[src/rtl/u_rx.sv]
// UART receiver: two-flop line synchronizer, oversampled start/data/stop sampling,
// registered parallel word with a one-cycle done strobe and framing-error flag.
module u_rx #(
    parameter int width        = 8,
    parameter int no_of_sample = 16
) (
    input  logic             clk,
    input  logic             rst,
    input  logic             rx_in,
    input  logic             baud_en_rx,
    output logic [width-1:0] rx_data_out,
    output logic             rx_done,
    output logic             rx_active,
    output logic             frame_err
);
    localparam int TW = $clog2(no_of_sample);
    localparam int BW = (width > 1) ? $clog2(width) : 1;
    localparam logic [TW-1:0] HALF_LAST = TW'(no_of_sample / 2 - 1);
    localparam logic [TW-1:0] FULL_LAST = TW'(no_of_sample - 1);
    localparam logic [TW-1:0] TICK_ONE  = TW'(32'd1);
    localparam logic [BW-1:0] LAST_IDX  = BW'(width - 1);
    localparam logic [BW-1:0] IDX_ONE   = BW'(32'd1);

    typedef enum logic [1:0] {
        ST_IDLE  = 2'd0,
        ST_START = 2'd1,
        ST_DATA  = 2'd2,
        ST_STOP  = 2'd3
    } state_t;

    state_t           state_r, state_s;
    logic             sync1_r;
    logic             rx_s;
    logic [TW-1:0]    tick_cnt_r, tick_cnt_s;
    logic [BW-1:0]    bit_idx_r, bit_idx_s;
    logic [width-1:0] shreg_r, shreg_s;
    logic [width-1:0] rx_data_r, rx_data_s;
    logic             frame_err_r, frame_err_s;
    logic             rx_done_r, rx_done_s;
    logic             rx_active_r;

    // Next-state, counter and output-capture logic
    always_comb begin
        state_s     = state_r;
        tick_cnt_s  = tick_cnt_r;
        bit_idx_s   = bit_idx_r;
        shreg_s     = shreg_r;
        rx_data_s   = rx_data_r;
        frame_err_s = frame_err_r;
        rx_done_s   = 1'b0;
        case (state_r)
            ST_IDLE: begin
                tick_cnt_s = '0;
                bit_idx_s  = '0;
                if (baud_en_rx && !rx_s) begin
                    state_s = ST_START;
                end else begin
                    state_s = ST_IDLE;
                end
            end
            ST_START: begin
                if (baud_en_rx) begin
                    if (tick_cnt_r == HALF_LAST) begin
                        tick_cnt_s = '0;
                        // A high line at mid start bit was only a glitch
                        if (!rx_s) begin
                            state_s = ST_DATA;
                        end else begin
                            state_s = ST_IDLE;
                        end
                    end else begin
                        tick_cnt_s = tick_cnt_r + TICK_ONE;
                    end
                end else begin
                    state_s = ST_START;
                end
            end
            ST_DATA: begin
                if (baud_en_rx) begin
                    if (tick_cnt_r == FULL_LAST) begin
                        tick_cnt_s         = '0;
                        shreg_s[bit_idx_r] = rx_s;
                        if (bit_idx_r == LAST_IDX) begin
                            state_s = ST_STOP;
                        end else begin
                            bit_idx_s = bit_idx_r + IDX_ONE;
                        end
                    end else begin
                        tick_cnt_s = tick_cnt_r + TICK_ONE;
                    end
                end else begin
                    state_s = ST_DATA;
                end
            end
            ST_STOP: begin
                if (baud_en_rx) begin
                    if (tick_cnt_r == FULL_LAST) begin
                        // Leaving at mid stop bit lets the next start bit follow directly
                        tick_cnt_s  = '0;
                        rx_data_s   = shreg_r;
                        frame_err_s = ~rx_s;
                        rx_done_s   = 1'b1;
                        state_s     = ST_IDLE;
                    end else begin
                        tick_cnt_s = tick_cnt_r + TICK_ONE;
                    end
                end else begin
                    state_s = ST_STOP;
                end
            end
            default: begin
                state_s    = ST_IDLE;
                tick_cnt_s = '0;
                bit_idx_s  = '0;
            end
        endcase
    end

    // Synchronizer, FSM state and registered outputs
    always_ff @(posedge clk) begin
        if (rst) begin
            sync1_r     <= 1'b1;
            rx_s        <= 1'b1;
            state_r     <= ST_IDLE;
            tick_cnt_r  <= '0;
            bit_idx_r   <= '0;
            shreg_r     <= '0;
            rx_data_r   <= '0;
            frame_err_r <= 1'b0;
            rx_done_r   <= 1'b0;
            rx_active_r <= 1'b0;
        end else begin
            sync1_r     <= rx_in;
            rx_s        <= sync1_r;
            state_r     <= state_s;
            tick_cnt_r  <= tick_cnt_s;
            bit_idx_r   <= bit_idx_s;
            shreg_r     <= shreg_s;
            rx_data_r   <= rx_data_s;
            frame_err_r <= frame_err_s;
            rx_done_r   <= rx_done_s;
            rx_active_r <= (state_s != ST_IDLE);
        end
    end

    assign rx_data_out = rx_data_r;
    assign rx_done     = rx_done_r;
    assign rx_active   = rx_active_r;
    assign frame_err   = frame_err_r;

endmodule

[config.mk]
export PLATFORM = asap7
export DESIGN_NAME = u_rx
export DESIGN_NICKNAME = d
export VERILOG_FILES = /design/src/rtl/u_rx.sv
export SDC_FILE = /design/constraint.sdc
export NUM_CORES = 1
export LEC_CHECK = 0
export ABC_AREA = 0
export BUFFER_PORTS_ARGS = -buffer_cell BUFx2_ASAP7_75t_R
export CAP_MARGIN = 40
export CORE_ASPECT_RATIO = 0.6
export CORE_UTILIZATION = 40
export CORNER = BC
export DETAILED_ROUTE_END_ITERATION = 6
export GPL_TIMING_DRIVEN = 0
export PLACE_DENSITY = 0.6
export SLEW_MARGIN = 20
export SYNTH_ARGS = -nofsm -noshare
export SYNTH_HDL_FRONTEND = slang
export SYNTH_SLANG_ARGS = --single-unit
[constraint.sdc]
# times in ps, capacitances in fF
create_clock -name clk -period 280 [get_ports clk]
set_input_delay 84 -clock clk [delete_from_list [all_inputs] [get_ports clk]]
set_output_delay 84 -clock clk [all_outputs]
set_load 1 [all_outputs]
[asap7_excerpts/config.mk]
# Excerpt of asap7/config.mk
# A value set with ?= is a default, which the design's own settings replace.
export DONT_USE_CELLS          = *x1p*_ASAP7* *xp*_ASAP7*
export DONT_USE_CELLS          += SDF* ICG*
export MIN_ROUTING_LAYER       ?= M2
export MIN_CLK_ROUTING_LAYER   ?= M4
export MAX_ROUTING_LAYER       ?= M7
[asap7_excerpts/tech.lef]
# Excerpt of asap7/lef/asap7_tech_1x_201209.lef
LAYER M1
  TYPE ROUTING ;
  DIRECTION VERTICAL ;
  PITCH 0.036 ;
  WIDTH 0.018 ;
END M1
LAYER M2
  TYPE ROUTING ;
  DIRECTION HORIZONTAL ;
  WIDTH 0.018 ;
  PITCH 0.045 0.036 ;
END M2
LAYER M3
  TYPE ROUTING ;
  DIRECTION VERTICAL ;
  PITCH 0.036 ;
  WIDTH 0.018 ;
END M3
LAYER M4
  TYPE ROUTING ;
  DIRECTION HORIZONTAL ;
  PITCH 0.048 ;
  WIDTH 0.024 ;
END M4
LAYER M5
  TYPE ROUTING ;
  DIRECTION VERTICAL ;
  PITCH 0.048 ;
  WIDTH 0.024 ;
END M5
LAYER M6
  TYPE ROUTING ;
  DIRECTION HORIZONTAL ;
  PITCH 0.064 ;
  WIDTH 0.032 ;
END M6
LAYER M7
  TYPE ROUTING ;
  DIRECTION VERTICAL ;
  PITCH 0.064 ;
  WIDTH 0.032 ;
  TYPE ROUTING ;
  DIRECTION VERTICAL ;
END M7
# Excerpt of asap7/lef/asap7sc7p5t_28_R_1x_220121a.lef
SITE asap7sc7p5t
  CLASS CORE ;
  SIZE 0.054 BY 0.270 ;
END asap7sc7p5t
[asap7_excerpts/setRC.tcl]
# Excerpt of asap7/setRC.tcl
# Resistance in kohm and capacitance in fF, per um of wire. Final timing uses extracted values instead.
set_layer_rc -layer M2 -resistance 4.62311E-02 -capacitance 1.84542E-01
set_layer_rc -layer M3 -resistance 3.63251E-02 -capacitance 1.53955E-01
set_layer_rc -layer M4 -resistance 2.03083E-02 -capacitance 1.89434E-01
set_layer_rc -layer M5 -resistance 1.93005E-02 -capacitance 1.71593E-01
set_layer_rc -layer M6 -resistance 1.18619E-02 -capacitance 1.76146E-01
set_layer_rc -layer M7 -resistance 1.25311E-02 -capacitance 1.47030E-01
set_wire_rc -signal -resistance 3.23151E-02 -capacitance 1.73323E-01
set_wire_rc -clock -resistance 5.13971E-02 -capacitance 1.44549E-01
[asap7_excerpts/cells.lib]
/* An excerpt, not the whole library; the values are those that the flow read. Cells: for some kinds
   of gate, the type with the most instances after synthesis of run 1. It also covers part of the
   worst setup path after synthesis of run 1. Some of that path's arcs have their delay table, with
   only the index points near the path's slews and loads. Where several tables fit an arc's edges,
   the slowest sets its delay; tables that set no delay on this path are left out. The other tables
   are samples, cut to their first index points. Units and nominal conditions, the same in each
   file, are given once. Everything else is left out. */
/* asap7/lib/NLDM/asap7sc7p5t_INVBUF_RVT_FF_nldm_220122.lib.gz */
library (asap7sc7p5t_INVBUF_RVT_FF_nldm_211120) {
  delay_model : table_lookup;
  capacitive_load_unit (1,ff);
  leakage_power_unit : "1pW";
  time_unit : "1ps";
  voltage_unit : "1V";
  nom_temperature : 0;
  nom_voltage : 0.77;
  operating_conditions (PVT_0P77V_0C) {
    process : 1;
    temperature : 0;
    voltage : 0.77;
  }
  lu_table_template (delay_template_7x7_x1) {
    variable_1 : input_net_transition;
    variable_2 : total_output_net_capacitance;
  }
  cell (BUFx2_ASAP7_75t_R) {
    area : 0.0729;
    leakage_power () {
      value : 86.9786;
    }
    pin (Y) {
      direction : output;
      function : "A";
    }
    pin (A) {
      direction : input;
      capacitance : 0.577042;
      rise_capacitance : 0.577042;
      fall_capacitance : 0.576706;
    }
  }
  cell (INVx1_ASAP7_75t_R) {
    area : 0.04374;
    leakage_power () {
      value : 32.6162;
    }
    pin (Y) {
      direction : output;
      function : "!A";
      timing () {
        related_pin : "A";
        timing_sense : negative_unate;
        timing_type : combinational;
        cell_fall (delay_template_7x7_x1) {
          index_1 ("5, 10, 20");
          index_2 ("2.88, 5.76");
          values ( \
            "9.72935, 16.3992", \
            "11.3697, 17.9746", \
            "14.3589, 21.2492" \
          );
        }
      }
    }
    pin (A) {
      direction : input;
      capacitance : 0.683716;
      rise_capacitance : 0.683678;
      fall_capacitance : 0.683716;
    }
  }
}
/* asap7/lib/NLDM/asap7sc7p5t_OA_RVT_FF_nldm_211120.lib.gz */
library (asap7sc7p5t_OA_RVT_FF_nldm_211120) {
  lu_table_template (delay_template_7x7_x1) {
    variable_1 : input_net_transition;
    variable_2 : total_output_net_capacitance;
  }
  cell (OA211x2_ASAP7_75t_R) {
    area : 0.11664;
    pin (Y) {
      direction : output;
      function : "(A1 * B * C) + (A2 * B * C)";
      timing () {
        related_pin : "B";
        timing_sense : positive_unate;
        timing_type : combinational;
        when : "(A1 * A2 * C)";
        cell_fall (delay_template_7x7_x1) {
          index_1 ("5, 10, 20");
          index_2 ("1.44, 2.88");
          values ( \
            "25.5709, 28.4498", \
            "27.1545, 30.0301", \
            "30.2822, 33.1619" \
          );
        }
      }
    }
    pin (A1) {
      direction : input;
      capacitance : 0.541166;
      rise_capacitance : 0.536639;
      fall_capacitance : 0.541166;
    }
    pin (A2) {
      direction : input;
      capacitance : 0.570419;
      rise_capacitance : 0.570067;
      fall_capacitance : 0.570419;
    }
    pin (B) {
      direction : input;
      capacitance : 0.437017;
      rise_capacitance : 0.437017;
      fall_capacitance : 0.430291;
    }
    pin (C) {
      direction : input;
      capacitance : 0.447261;
      rise_capacitance : 0.447261;
      fall_capacitance : 0.439142;
    }
  }
  cell (OAI22x1_ASAP7_75t_R) {
    area : 0.1458;
    leakage_power () {
      value : 120.078;
    }
    pin (Y) {
      direction : output;
      function : "(!A1 * !A2) + (!B1 * !B2)";
    }
    pin (A1) {
      direction : input;
      capacitance : 1.19764;
      rise_capacitance : 1.18129;
      fall_capacitance : 1.19764;
    }
    pin (A2) {
      direction : input;
      capacitance : 1.33519;
      rise_capacitance : 1.33519;
      fall_capacitance : 1.33423;
    }
    pin (B1) {
      direction : input;
      capacitance : 1.10439;
      rise_capacitance : 1.10301;
      fall_capacitance : 1.10439;
    }
    pin (B2) {
      direction : input;
      capacitance : 1.24926;
      rise_capacitance : 1.24926;
      fall_capacitance : 1.23281;
    }
  }
}
/* asap7/lib/NLDM/asap7sc7p5t_SIMPLE_RVT_FF_nldm_211120.lib.gz */
library (asap7sc7p5t_SIMPLE_RVT_FF_nldm_250407) {
  lu_table_template (delay_template_7x7) {
    variable_1 : input_net_transition;
    variable_2 : total_output_net_capacitance;
  }
  cell (OR4x1_ASAP7_75t_R) {
    area : 0.10206;
    pin (Y) {
      direction : output;
      function : "(A) + (B) + (C) + (D)";
      timing () {
        related_pin : "B";
        timing_sense : positive_unate;
        timing_type : combinational;
        cell_fall (delay_template_7x7) {
          index_1 ("10, 20, 40, 80");
          index_2 ("0.72, 1.44");
          values ( \
            "24.6858, 27.5613", \
            "26.8262, 29.6945", \
            "30.6761, 33.656", \
            "36.7553, 39.7957" \
          );
        }
      }
    }
    pin (A) {
      direction : input;
      capacitance : 0.65693;
      rise_capacitance : 0.65693;
      fall_capacitance : 0.65538;
    }
    pin (B) {
      direction : input;
      capacitance : 0.613645;
      rise_capacitance : 0.602144;
      fall_capacitance : 0.613645;
    }
    pin (C) {
      direction : input;
      capacitance : 0.612334;
      rise_capacitance : 0.599666;
      fall_capacitance : 0.612334;
    }
    pin (D) {
      direction : input;
      capacitance : 0.630443;
      rise_capacitance : 0.61667;
      fall_capacitance : 0.630443;
    }
  }
  cell (OR5x1_ASAP7_75t_R) {
    area : 0.11664;
    pin (Y) {
      direction : output;
      function : "(A) + (B) + (C) + (D) + (E)";
      timing () {
        related_pin : "D";
        timing_sense : positive_unate;
        timing_type : combinational;
        cell_fall (delay_template_7x7) {
          index_1 ("20, 40");
          index_2 ("1.44, 2.88, 5.76");
          values ( \
            "36.7786, 41.9195, 50.4247", \
            "39.5975, 44.7668, 53.2798" \
          );
        }
      }
    }
    pin (A) {
      direction : input;
      capacitance : 0.56734;
      rise_capacitance : 0.56734;
      fall_capacitance : 0.565436;
    }
    pin (B) {
      direction : input;
      capacitance : 0.522478;
      rise_capacitance : 0.511084;
      fall_capacitance : 0.522478;
    }
    pin (C) {
      direction : input;
      capacitance : 0.520474;
      rise_capacitance : 0.508527;
      fall_capacitance : 0.520474;
    }
    pin (D) {
      direction : input;
      capacitance : 0.52088;
      rise_capacitance : 0.508005;
      fall_capacitance : 0.52088;
    }
    pin (E) {
      direction : input;
      capacitance : 0.561649;
      rise_capacitance : 0.547954;
      fall_capacitance : 0.561649;
    }
  }
}
/* asap7/lib/NLDM/asap7sc7p5t_SEQ_RVT_FF_nldm_220123.lib */
library (asap7sc7p5t_SEQ_RVT_FF_nldm_220123) {
  power_lut_template (passive_power_template_7x1) {
    variable_1 : input_transition_time;
  }
  cell (DFFHQNx1_ASAP7_75t_R) {
    area : 0.2916;
    leakage_power () {
      value : 150.698;
    }
    pin (QN) {
      direction : output;
      function : "IQN";
    }
    pin (CLK) {
      direction : input;
      capacitance : 0.52201;
      rise_capacitance : 0.517449;
      fall_capacitance : 0.52201;
      internal_power () {
        when : "(!D * !QN)";
        fall_power (passive_power_template_7x1) {
          index_1 ("5, 10");
          values ( \
            "0.729938, 0.724046" \
          );
        }
      }
    }
    pin (D) {
      direction : input;
      capacitance : 0.62135;
      rise_capacitance : 0.62135;
      fall_capacitance : 0.619256;
    }
    ff (IQN,IQNN) {
      clocked_on : "CLK";
      next_state : "!D";
    }
  }
}
### Cells and area after synthesis of run 1, for the excerpt's cell types

Instances and area:

| cell | number | area (um^2) |
|---|---|---|
| DFFHQNx1 | 30 | 8.748 |
| INVx1 | 28 | 1.225 |
| OAI22x1 | 9 | 1.312 |
| BUFx2 | 8 | 0.583 |
| OA211x2 | 7 | 0.816 |
| OR4x1 | 7 | 0.714 |
| OR5x1 | 6 | 0.700 |
| types not in the excerpt (17) | 59 | 5.890 |
| all cells | 154 | 19.989 |

### Slew, load and delay along the worst setup path after synthesis of run 1

OpenSTA, ideal clock, no wires.

| launch | value |
|---|---|
| kind | input-to-reg |
| input arrival | 84.0 ps |

Arc by arc:

| cell | timing arc | edges | slew at the input (ps) | fanout | load (fF) | arc delay (ps) | arrival at the output (ps) |
|---|---|---|---|---|---|---|---|
| INVx1 | A to Y | rise to fall | 0.0 | 8 | 5.03 | 13.1 | 97.1 |
| OR5x1 | D to Y | fall to fall | 25.6 | 5 | 4.70 | 48.1 | 145.2 |
| OR4x1 | B to Y | fall to fall | 31.5 | 1 | 0.43 | 27.9 | 173.1 |
| OA211x2 | B to Y | fall to fall | 8.8 | 1 | 0.62 | 25.1 | 198.2 |

| end of the path | value |
|---|---|
| arrival | 198.2 ps |
| required time | 269.9 ps |
| path slack | 71.7 ps |

==> results.md, run 1 <==
* Worst EP required at 303 ps
* CTS Buf Count at 5
* RSZ-0062 raised after global routing: no
* GRT overflow at 0
* Post-synth top cells: DFFHQNx1, INVx1, OAI22x1
* Vias at 1,398
* CTS HTree Levels at 2
* Max-Cap Viols at 0
* Fin. Hold Viols at 0
* Ys async rst share at 0
* Starting Density at 0.430
* Share of post-route cells with drive strength above 1 at 0.291
* Layout area overhead at 13.2%
* Seq cells post-synth at 30
* Post-synth top area share at 0.438
* Wire length on M3 at 140 microns
* Detail Route Antenna Nets at 0
* Die area at 83.2 sq um
* Tot GR Track Use at 0.0552
* Main flop type after synthesis: DFFHQNx1
* Clock slew at reported path FFs at 19 ps
* Reg power frac at 0.624
* Startpoint Class: input pin
* Gate Count Post-Synth at 154
* Clock Power Share at 0.333
* Initial drt markers at 52
* Largest net degree at the start of global routing at 11
* Post-Route WL at between 300 and 400 microns
* DRT M2 WL at around 160 microns
* P_sw at 0.0610 mW
* Port Buffers at 14
* First-pass GRT wire length at 592 microns
* Drt pass-1 iters at 3
* Run status: complete, no violations
* Nets at around 180
* Antenna Cells at 0
* Later-pin clock latency in the skew report at 36 ps
* Logic pwr share at 0.043
* HP Class: reg2reg
* Worst vdd ir at 2340 uV
* CTS tree: done
* Core Region at between 40 and 50 sq um
* CTS max path bufs at 2
* Crit Path Max Fanout at 10
* Least-Margin Pin Slew at 51.8 ps
* Pwr Density at 11,500 nW/um^2
* Die Wd at 11.1 microns
* Post-Synthesis Cell Area at 20.0 sq um
* Drt wl/cell at around 1.6 microns
* Multi-input logic area at approximately 9.1 sq um
* Clock sinks at 30
* Vias in the first global route at 1,299
* RePlAce Congestion at 0.505
* Via/cell ratio at 6.56
* Final setup violation count at 0
* Syn avg cell area at 0.130 sq um
* Sw Ratio at 0.235
* Rows at 19
* Syn Nets at 158
* Fin Setup TNS at 0 ps
* Num ports at 15
* Internal Power at 0.198 mW
* Detail Placement HPWL at about 250 microns
* Reg area at 8.75 sq um
* Seq/Total Area, Yosys at 0.438
* Worst Skew at 2.65 ps
* Worst slew margin at 0.838
* Critical path capture point type: flop
* Final worst-path cycle share at 0.727
* Post-synth cell types at 24
* Hold-fix buffers, CTS at 0
* CP Class: in2reg
* Dominant cell type by area after synthesis: DFFHQNx1
* Ys Warns at 1
* Top cells by area, synth: DFFHQNx1, OAI22x1, INVx1, OA211x2, OR4x1
* Residual DRC at 0
* Period minus WS final at 204 ps
* Fillers at 240
* WP data arrival at 227 ps
* Fmax at 4910 MHz
* Root cell of the clock tree: BUFx2
* Post-CTS Setup Inserts at 0
* Total leakage power at 13.4 nW
* Most common cell in the netlist: DFFHQNx1
* M4 Wirelength at 36 microns
* CTS resizes at 0
* Pins Over Slew Limit at 0
* Die Height at ~7.5 microns
* Power Total at 0.259 mW
## power groups by stage
stage / clock (mW) / combinational, mW / sequential (mW)
floorplan: 0 / 0.00834 / 0.168
global placement: 0 / 0.0112 / 0.168
detailed placement: 0 / 0.0112 / 0.168
CTS: 0.0872 / 0.0112 / 0.162
global route: 0.0931 / 0.0118 / 0.162
finish: 0.0863 / 0.0112 / 0.162
## metrics by stage
stage                     utilization  hold WS (ps)  setup WS (ps)  instances  instance area, sq um
after floorplan                     -          30.4           71.7        154                  20.0
after global placement          0.475          30.6           40.6        206                  22.1
after detailed placement        0.475          31.4           41.2        206                  22.1
after CTS                       0.486          31.6           78.8        213                  22.6
after global routing            0.486          32.5           74.4        213                  22.6
final                           0.486          31.2           76.3        213                  22.6
## per-layer routing
metal | share of wire | track usage
M7 | 0 | 0
M6 | 0 | 0
M5 | 0.029 | 0.0187
M4 | 0.10 | 0.0258
M3 | 0.41 | 0.0874
M2 | 0.46 | 0.141
## cell usage in the layout, fill, tap and decap left out, drive strengths merged
master and n:
AND2 1, AND3 3, AND4 6, AND5 4, AO21 7, AO32 1, AOI221 1, BUF 32
DFFHQN 30, INV 28, NAND2 7, NOR2 7, NOR3 1, OA21 4, OA211 7, OAI21 4
OAI22 9, OR2 6, OR3 3, OR4 7, OR5 6, XOR2 1
## layout make-up
cell class,instances,area share
clock buffers,7,0.0226
flip-flops and latches,30,0.387
plain buffers,11,0.0399
repair buffers,14,0.0451
well taps,38,0.0490
multi-input cells,85,0.403
inverters,28,0.0541
## path summary, 6_finish.rpt
kind | from | to | slack, ps | cells after the start
worst min-delay path | sync1_r | rx_s | 31 | 1
worst min register to register | sync1_r | rx_s | 31 | 1
worst max register to register | tick_cnt_r[1] | rx_data_out[2] | 91 | 5
worst max-delay path | baud_en_rx | rx_data_out[1] | 76 | 6
## worst max-delay path, cell delays in order
cell,delay (ps)
BUFx2,17
INVx1,21
OR4x1,35
OR4x1,28
BUFx3,22
OAI22x1,14
## flip-flops by register name, indices dropped and copies added, names as in the netlist
name and cells:
frame_err 1, sync1_r 1, rx_done 1, tick_cnt_r 4
rx_data_out 8, state_r 2, rx_active 1, shreg_r 8
bit_idx_r 3, rx_s 1
## logic make-up (layout without fill, tap and decap cells)
| family | after synthesis | after routing | synth area share |
|---|---|---|---|
| simple gates | 51 | 51 | 0.251 |
| flops | 30 | 30 | 0.438 |
| xor+xnor | 1 | 1 | 0.00802 |
| buf+inv | 39 | 60 | 0.106 |
| compound gates | 33 | 33 | 0.197 |
No activity file was read; power rests on OpenSTA's default activity.
==> inputs of run 2 (changes only) <==
Settings changed: PLACE_DENSITY 0.6 to 0.62.
Clock period 280 ps to 165 ps, I/O delays scaled along.
==> results.md, run 2 (synthesis results as in run 1) <==
* Run status: finished, violations left
* Violated checks: negative setup slack
* Tot GR Track Use at 0.0571 (+0.00186)
* DRT M2 WL at 170 microns (+7.6%)
* Clock sinks at 30 (unchanged)
* RePlAce Congestion at 0.497 (-1.4%)
* Nets at 187 (+4.5%)
* Most frequent cells in the layout: DFFHQNx1, INVx1, BUFx2
* Detail Placement HPWL at 251 microns (+0.36%)
* CTS tree: done
* Drt wl/cell at 1.61 microns (-0.44%)
* Die area at 83.2 sq um (unchanged)
* Dpl cell area at 22.2 sq um (+0.26%)
* Die Height at 7.48 microns (unchanged)
* GRT overflow at 0 (unchanged)
* WP data arrival at 205 ps (-21 ps)
* Fillers at 245 (+2.1%)
* Antenna Cells at 0 (unchanged)
* Residual DRC at 0 (unchanged)
* Post-route setup slack at -4.52 ps (-80.9 ps)
* Later-pin clock latency in the skew report at 37 ps (about the same)
* CTS max path bufs at 2 (unchanged)
* Least-Margin Pin Slew at 43.0 ps (-8.72 ps)
* Final worst-path cycle share at 1.03
* Fin. Hold Viols at 0 (unchanged)
* Die Wd at 11.1 microns (unchanged)
* Total leakage power at 15.4 nW (+14%)
* Detail Route Antenna Nets at 0 (unchanged)
* CTS Buf Count at 5 (unchanged)
* RSZ-0062 raised after global routing: yes
* M4 Wirelength at 45 microns (+25%)
* Worst vdd ir at 5670 uV (+140%)
* Most common cell after layout, fill and taps aside: DFFHQNx1
* CP Class: reg2reg
* Largest net degree at the start of global routing at 11 (unchanged)
* First-pass GRT wire length at 623 microns (+5.2%)
* Pins Over Slew Limit at 0 (unchanged)
* Layout area overhead at 19.7%
* Root cell of the clock tree: BUFx2
* Dpl ws at -39.1 ps (-80.4 ps)
* Hold WS at 24.2 ps (-7.03 ps)
* Via/cell ratio at 6.50 (-1.0%)
* Num ports at 15 (unchanged)
* Finished Core Util at 0.514 (+0.0279)
* Final setup violation count at 7 (+7)
* Worst EP required at 201 ps (-102 ps)
* Startpoint Class: flop
* Post-Route WL at 358 microns (+3.8%)
* HP Class: in2reg
* Pwr Density at 20,600 nW/um^2 (+80%)
* Rows at 19 (unchanged)
* Placed Cells at 206 (unchanged)
* Drt pass-1 iters at 2 (-1)
* Power Total at 0.493 mW (+90%)
* Share of post-route cells with drive strength above 1 at 0.348 (+0.0564)
* Starting Density at 0.430 (unchanged)
* Initial drt markers at 50 (-3.8%)
* Fmax at 5900 MHz
* CTS HTree Levels at 2 (unchanged)
* Non-filler cells, final at 222 (+4.2%)
* Worst Skew at 2.98 ps (+0.331 ps)
* Period minus WS final at between 150 and 200 ps
* Hold-fix buffers, CTS at 0 (unchanged)
* Wire length on M3 at 137 microns (-2.1%)
* Fin Setup TNS at -11.8 ps (-11.8 ps)
* Worst slew margin at 0.865 (+0.0273)
* Port Buffers at 14 (unchanged)
* Vias in the first global route at 1,371 (+5.5%)
* Crit Path Max Fanout at 7 (-3)
* Core Region at 46.5 sq um (unchanged)
* Max-Cap Viols at 0 (unchanged)
* Max Used Layer: M5
* Fin area at 23.9 sq um (+5.7%)
* Clock slew at reported path FFs at 22 ps (+2 ps)
* Critical path capture point type: flop
* Vias at 1,442 (+3.1%)
==> run 2: critical path: stages, from the launching register on <==
cell	delay, ps
DFFHQNx2	51
OR2x2	20
OR5x2	40
OR4x1	29
OA211x2	26
==> run 2: repair_timing <==
item	CTS	global route
setup endpoints to repair	19	18
setup buffers	7	2
gates resized for setup	5	1
pin swaps	5	6
==> run 2: layout make-up <==
type | count | area (sq um) | area share
timing repair buffer | 23 | 1.81 | 0.0756
inverter | 28 | 1.24 | 0.0518
multi-input combinational | 85 | 9.30 | 0.389
buffer | 10 | 0.919 | 0.0384
clock buffer | 8 | 0.787 | 0.0329
sequential | 30 | 8.76 | 0.366
tap | 38 | 1.11 | 0.0463
==> run 2: where the power goes <==
| part | switching [mW] | internal [mW] |
|---|---|---|
| combinational | 0.0128 | 0.00726 |
| clock | 0.0953 | 0.104 |
| sequential | 0.000906 | 0.274 |
| total | 0.109 | 0.384 |
==> run 2: layer usage <==
layer	track usage	up-vias
M1	-	596
M2	0.153	742
M3	0.0848	96
M4	0.0340	8
M5	0.0116	0
M6	0	0
M7	0	-
==> run 2: path summary, 6_finish.rpt <==
kind	from	end	slack (ps)	cells after the start
max	tick_cnt_r[3]	shreg_r[7]	-5	4
min	rx_in	sync1_r	24	2
max reg2reg	tick_cnt_r[3]	shreg_r[7]	-5	4
min reg2reg	sync1_r	rx_s	31	1
==> inputs of run 3 (changes only) <==
Settings changed: PLACE_DENSITY 0.62 to 0.65.
==> results.md, run 3 (synthesis results as in run 1) <==
* Run status: finished, violations left
* Violated checks: negative setup slack
* Fin area at 24.4 sq um (+1.9%)
* RePlAce Congestion at 0.518 (+4.2%)
* CP top delay family: simple AND/OR/NAND/NOR gates
* Total leakage power at 16.1 nW (+4.7%)
* Critical path capture point type: flop
* Startpoint Class: flop
* WP data arrival at 196 ps (-9 ps)
* Detail Route Antenna Nets at 0 (unchanged)
* CP Depth at 4 (unchanged)
* Clock Power Share at 0.404 (about the same)
* Fin. Hold Viols at 0 (unchanged)
* Crit path buf inv count at 0 (unchanged)
* Reg power frac at 0.555 (about the same)
* Hold-fix buffers, CTS at 0 (unchanged)
* Port Buffers at 14 (unchanged)
* CTS tree: done
* Detail Placement HPWL at 262 microns (+4.2%)
* Fmax at 6000 MHz (+1.7%)
* Post-Route WL at 376 microns (+5.0%)
* Largest net degree at the start of global routing at 11 (unchanged)
* Worst vdd ir at 4960 uV (-12%)
* RSZ-0062 raised after global routing: yes
* Dpl cell area at 22.2 sq um (unchanged)
* Pins Over Slew Limit at 0 (unchanged)
* CTS Buf Count at 5 (unchanged)
* Share of post-route cells with drive strength above 1 at 0.378 (+0.0298)
* Worst Hold Launch: rx_in
* Die Wd at 11.1 microns (unchanged)
* Residual DRC at 0 (unchanged)
* Vias at 1,483 (+2.8%)
* Non-filler cells, final at 226 (+1.8%)
* Max-Cap Viols at 0 (unchanged)
* CP max stage delay at 48 ps (-3 ps)
* Worst r2r dst: shreg_r[2]
* Via/cell ratio at 6.56 (+1.0%)
* Num ports at 15 (unchanged)
* CP Class: reg2reg
* Worst EP required at 195 ps (-6 ps)
* CTS HTree Levels at 2 (unchanged)
* Starting Density at 0.430 (unchanged)
* Final worst-path cycle share at 1.01 (-0.0175)
* Die area at 83.2 sq um (unchanged)
* Logic pwr share at 0.041 (about the same)
* Pwr Density at 20,300 nW/um^2 (-1.6%)
* Worst Skew at 2.55 ps (-0.429 ps)
* Root cell of the clock tree: BUFx2
* GRT overflow at 0 (unchanged)
* Hold WS at 23.6 ps (-0.609 ps)
* Internal reg-to-reg setup slack at -2 ps (+3 ps)
* First-pass GRT wire length at 612 microns (-1.8%)
* Die Height at 7.48 microns (unchanged)
* Dpl ws at -39.9 ps (-0.804 ps)
* Vias in the first global route at 1,330 (-3.0%)
* Core Region at 46.5 sq um (unchanged)
* Layout area overhead at 22.0%
* RR Startpoint: tick_cnt_r[1]
* Least-Margin Pin Slew at 43.5 ps (+0.477 ps)
* CTS max path bufs at 2 (unchanged)
* Finished Core Util at 0.524 (+0.00971)
* Sw Ratio at 0.223 (+0.00168)
* Drt pass-1 iters at 3 (+1)
* Clock slew at reported path FFs at 21 ps (about the same)
* Initial drt markers at 67 (+34%)
* HP Class: in2reg
* Period minus WS final at 167 ps (-2.89 ps)
* Antenna Cells at 0 (unchanged)
* Tot GR Track Use at 0.0571 (about the same)
* Later-pin clock latency in the skew report at 38 ps (about the same)
* Worst slew margin at 0.864 (-0.00149)
* Rows at 19 (unchanged)
* P_sw at 0.110 mW (+0.99%)
* Worst reg-to-reg path cell count at 4 (unchanged)
* Nets at 191 (+2.1%)
* WHS Endpoint: sync1_r
* Hold depth at 2 (unchanged)
* Most frequent cells in the layout: DFFHQNx1, INVx1, BUFx2
* Placed Cells at 206 (unchanged)
* Crit Path Max Fanout at 7 (unchanged)
* Clock sinks at 30 (unchanged)
* Internal Power at 0.384 mW (about the same)
* Drt wl/cell at 1.66 microns (+3.2%)
* Final setup violation count at 5 (-2)
* Post-route setup slack at -1.63 ps (+2.89 ps)
* CP Cell Sequence: OR2x2, OR5x2, OR5x1, OAI21x1
* Most common cell after layout, fill and taps aside: DFFHQNx1
* Slowest CP cell: OR5x2
==> run 3: changes by cell type in the layout (fill, tap and decap cells not counted), sizes merged <==
cell  previous run  this run
BUF             41        45
==> run 3: power by group through the flow <==
| stage | Sequential [mW] | Combinational (mW) | Clock (mW) |
|---|---|---|---|
| after global placement | 0.286 | 0.0187 | 0 |
| after detailed placement | 0.286 | 0.0189 | 0 |
| final | 0.275 | 0.0203 | 0.200 |
| after CTS | 0.275 | 0.0199 | 0.202 |
| after floorplan | 0.286 | 0.0141 | 0 |
| after global routing | 0.274 | 0.0210 | 0.210 |
==> run 3: worst register-to-register path, stage delays in order, from the launching register on <==
cell and delay [ps]:
DFFHQNx1 40, OR2x2 23, OR5x2 49, OR5x1 40, OAI21x1 8
==> run 3: layout make-up <==
cell class	instances	area [sq um]
fill	243	22.2
multi-input combinational	85	9.37
sequential	30	8.76
timing repair buffer	27	2.25
inverter	28	1.25
tap	38	1.11
buffer	10	0.846
clock buffer	8	0.787
==> run 3: repair_timing <==
action                                  4_1_cts  5_1_grt
resized for setup                             5        5
pin swaps                                     4        7
endpoints found under the hold margin         0        0
setup buffers                                 9        4
endpoints found under the setup margin       19       19
==> run 3: stage by stage <==
stage / power, mW / setup TNS [ps]
2_1_floorplan: 0.300 / -65.1
3_3_place_gp: 0.304 / -616
3_5_place_dp: 0.305 / -674
4_1_cts: 0.496 / -12.8
5_1_grt: 0.506 / -45.5
6_report: 0.495 / -5.68
==> run 3: per-layer routing <==
layer | track usage | vias to the layer above | wire length, microns
M7 | 0 | - | 0
M6 | 0 | 0 | 0
M5 | 0.0152 | 0 | 8
M4 | 0.0272 | 12 | 41
M3 | 0.0990 | 97 | 167
M2 | 0.139 | 770 | 159
M1 | - | 604 | -
==> run 3: worst max-delay path by stage <==
stage / from / end / slack [ps]
after floorplan: tick_cnt_r[1] / shreg_r[4] / -10
after global placement: baud_en_rx / shreg_r[0] / -39
after detailed placement: baud_en_rx / shreg_r[0] / -40
after CTS: tick_cnt_r[1] / shreg_r[6] / -3
after global routing: tick_cnt_r[1] / shreg_r[2] / -6
final: tick_cnt_r[1] / shreg_r[2] / -2
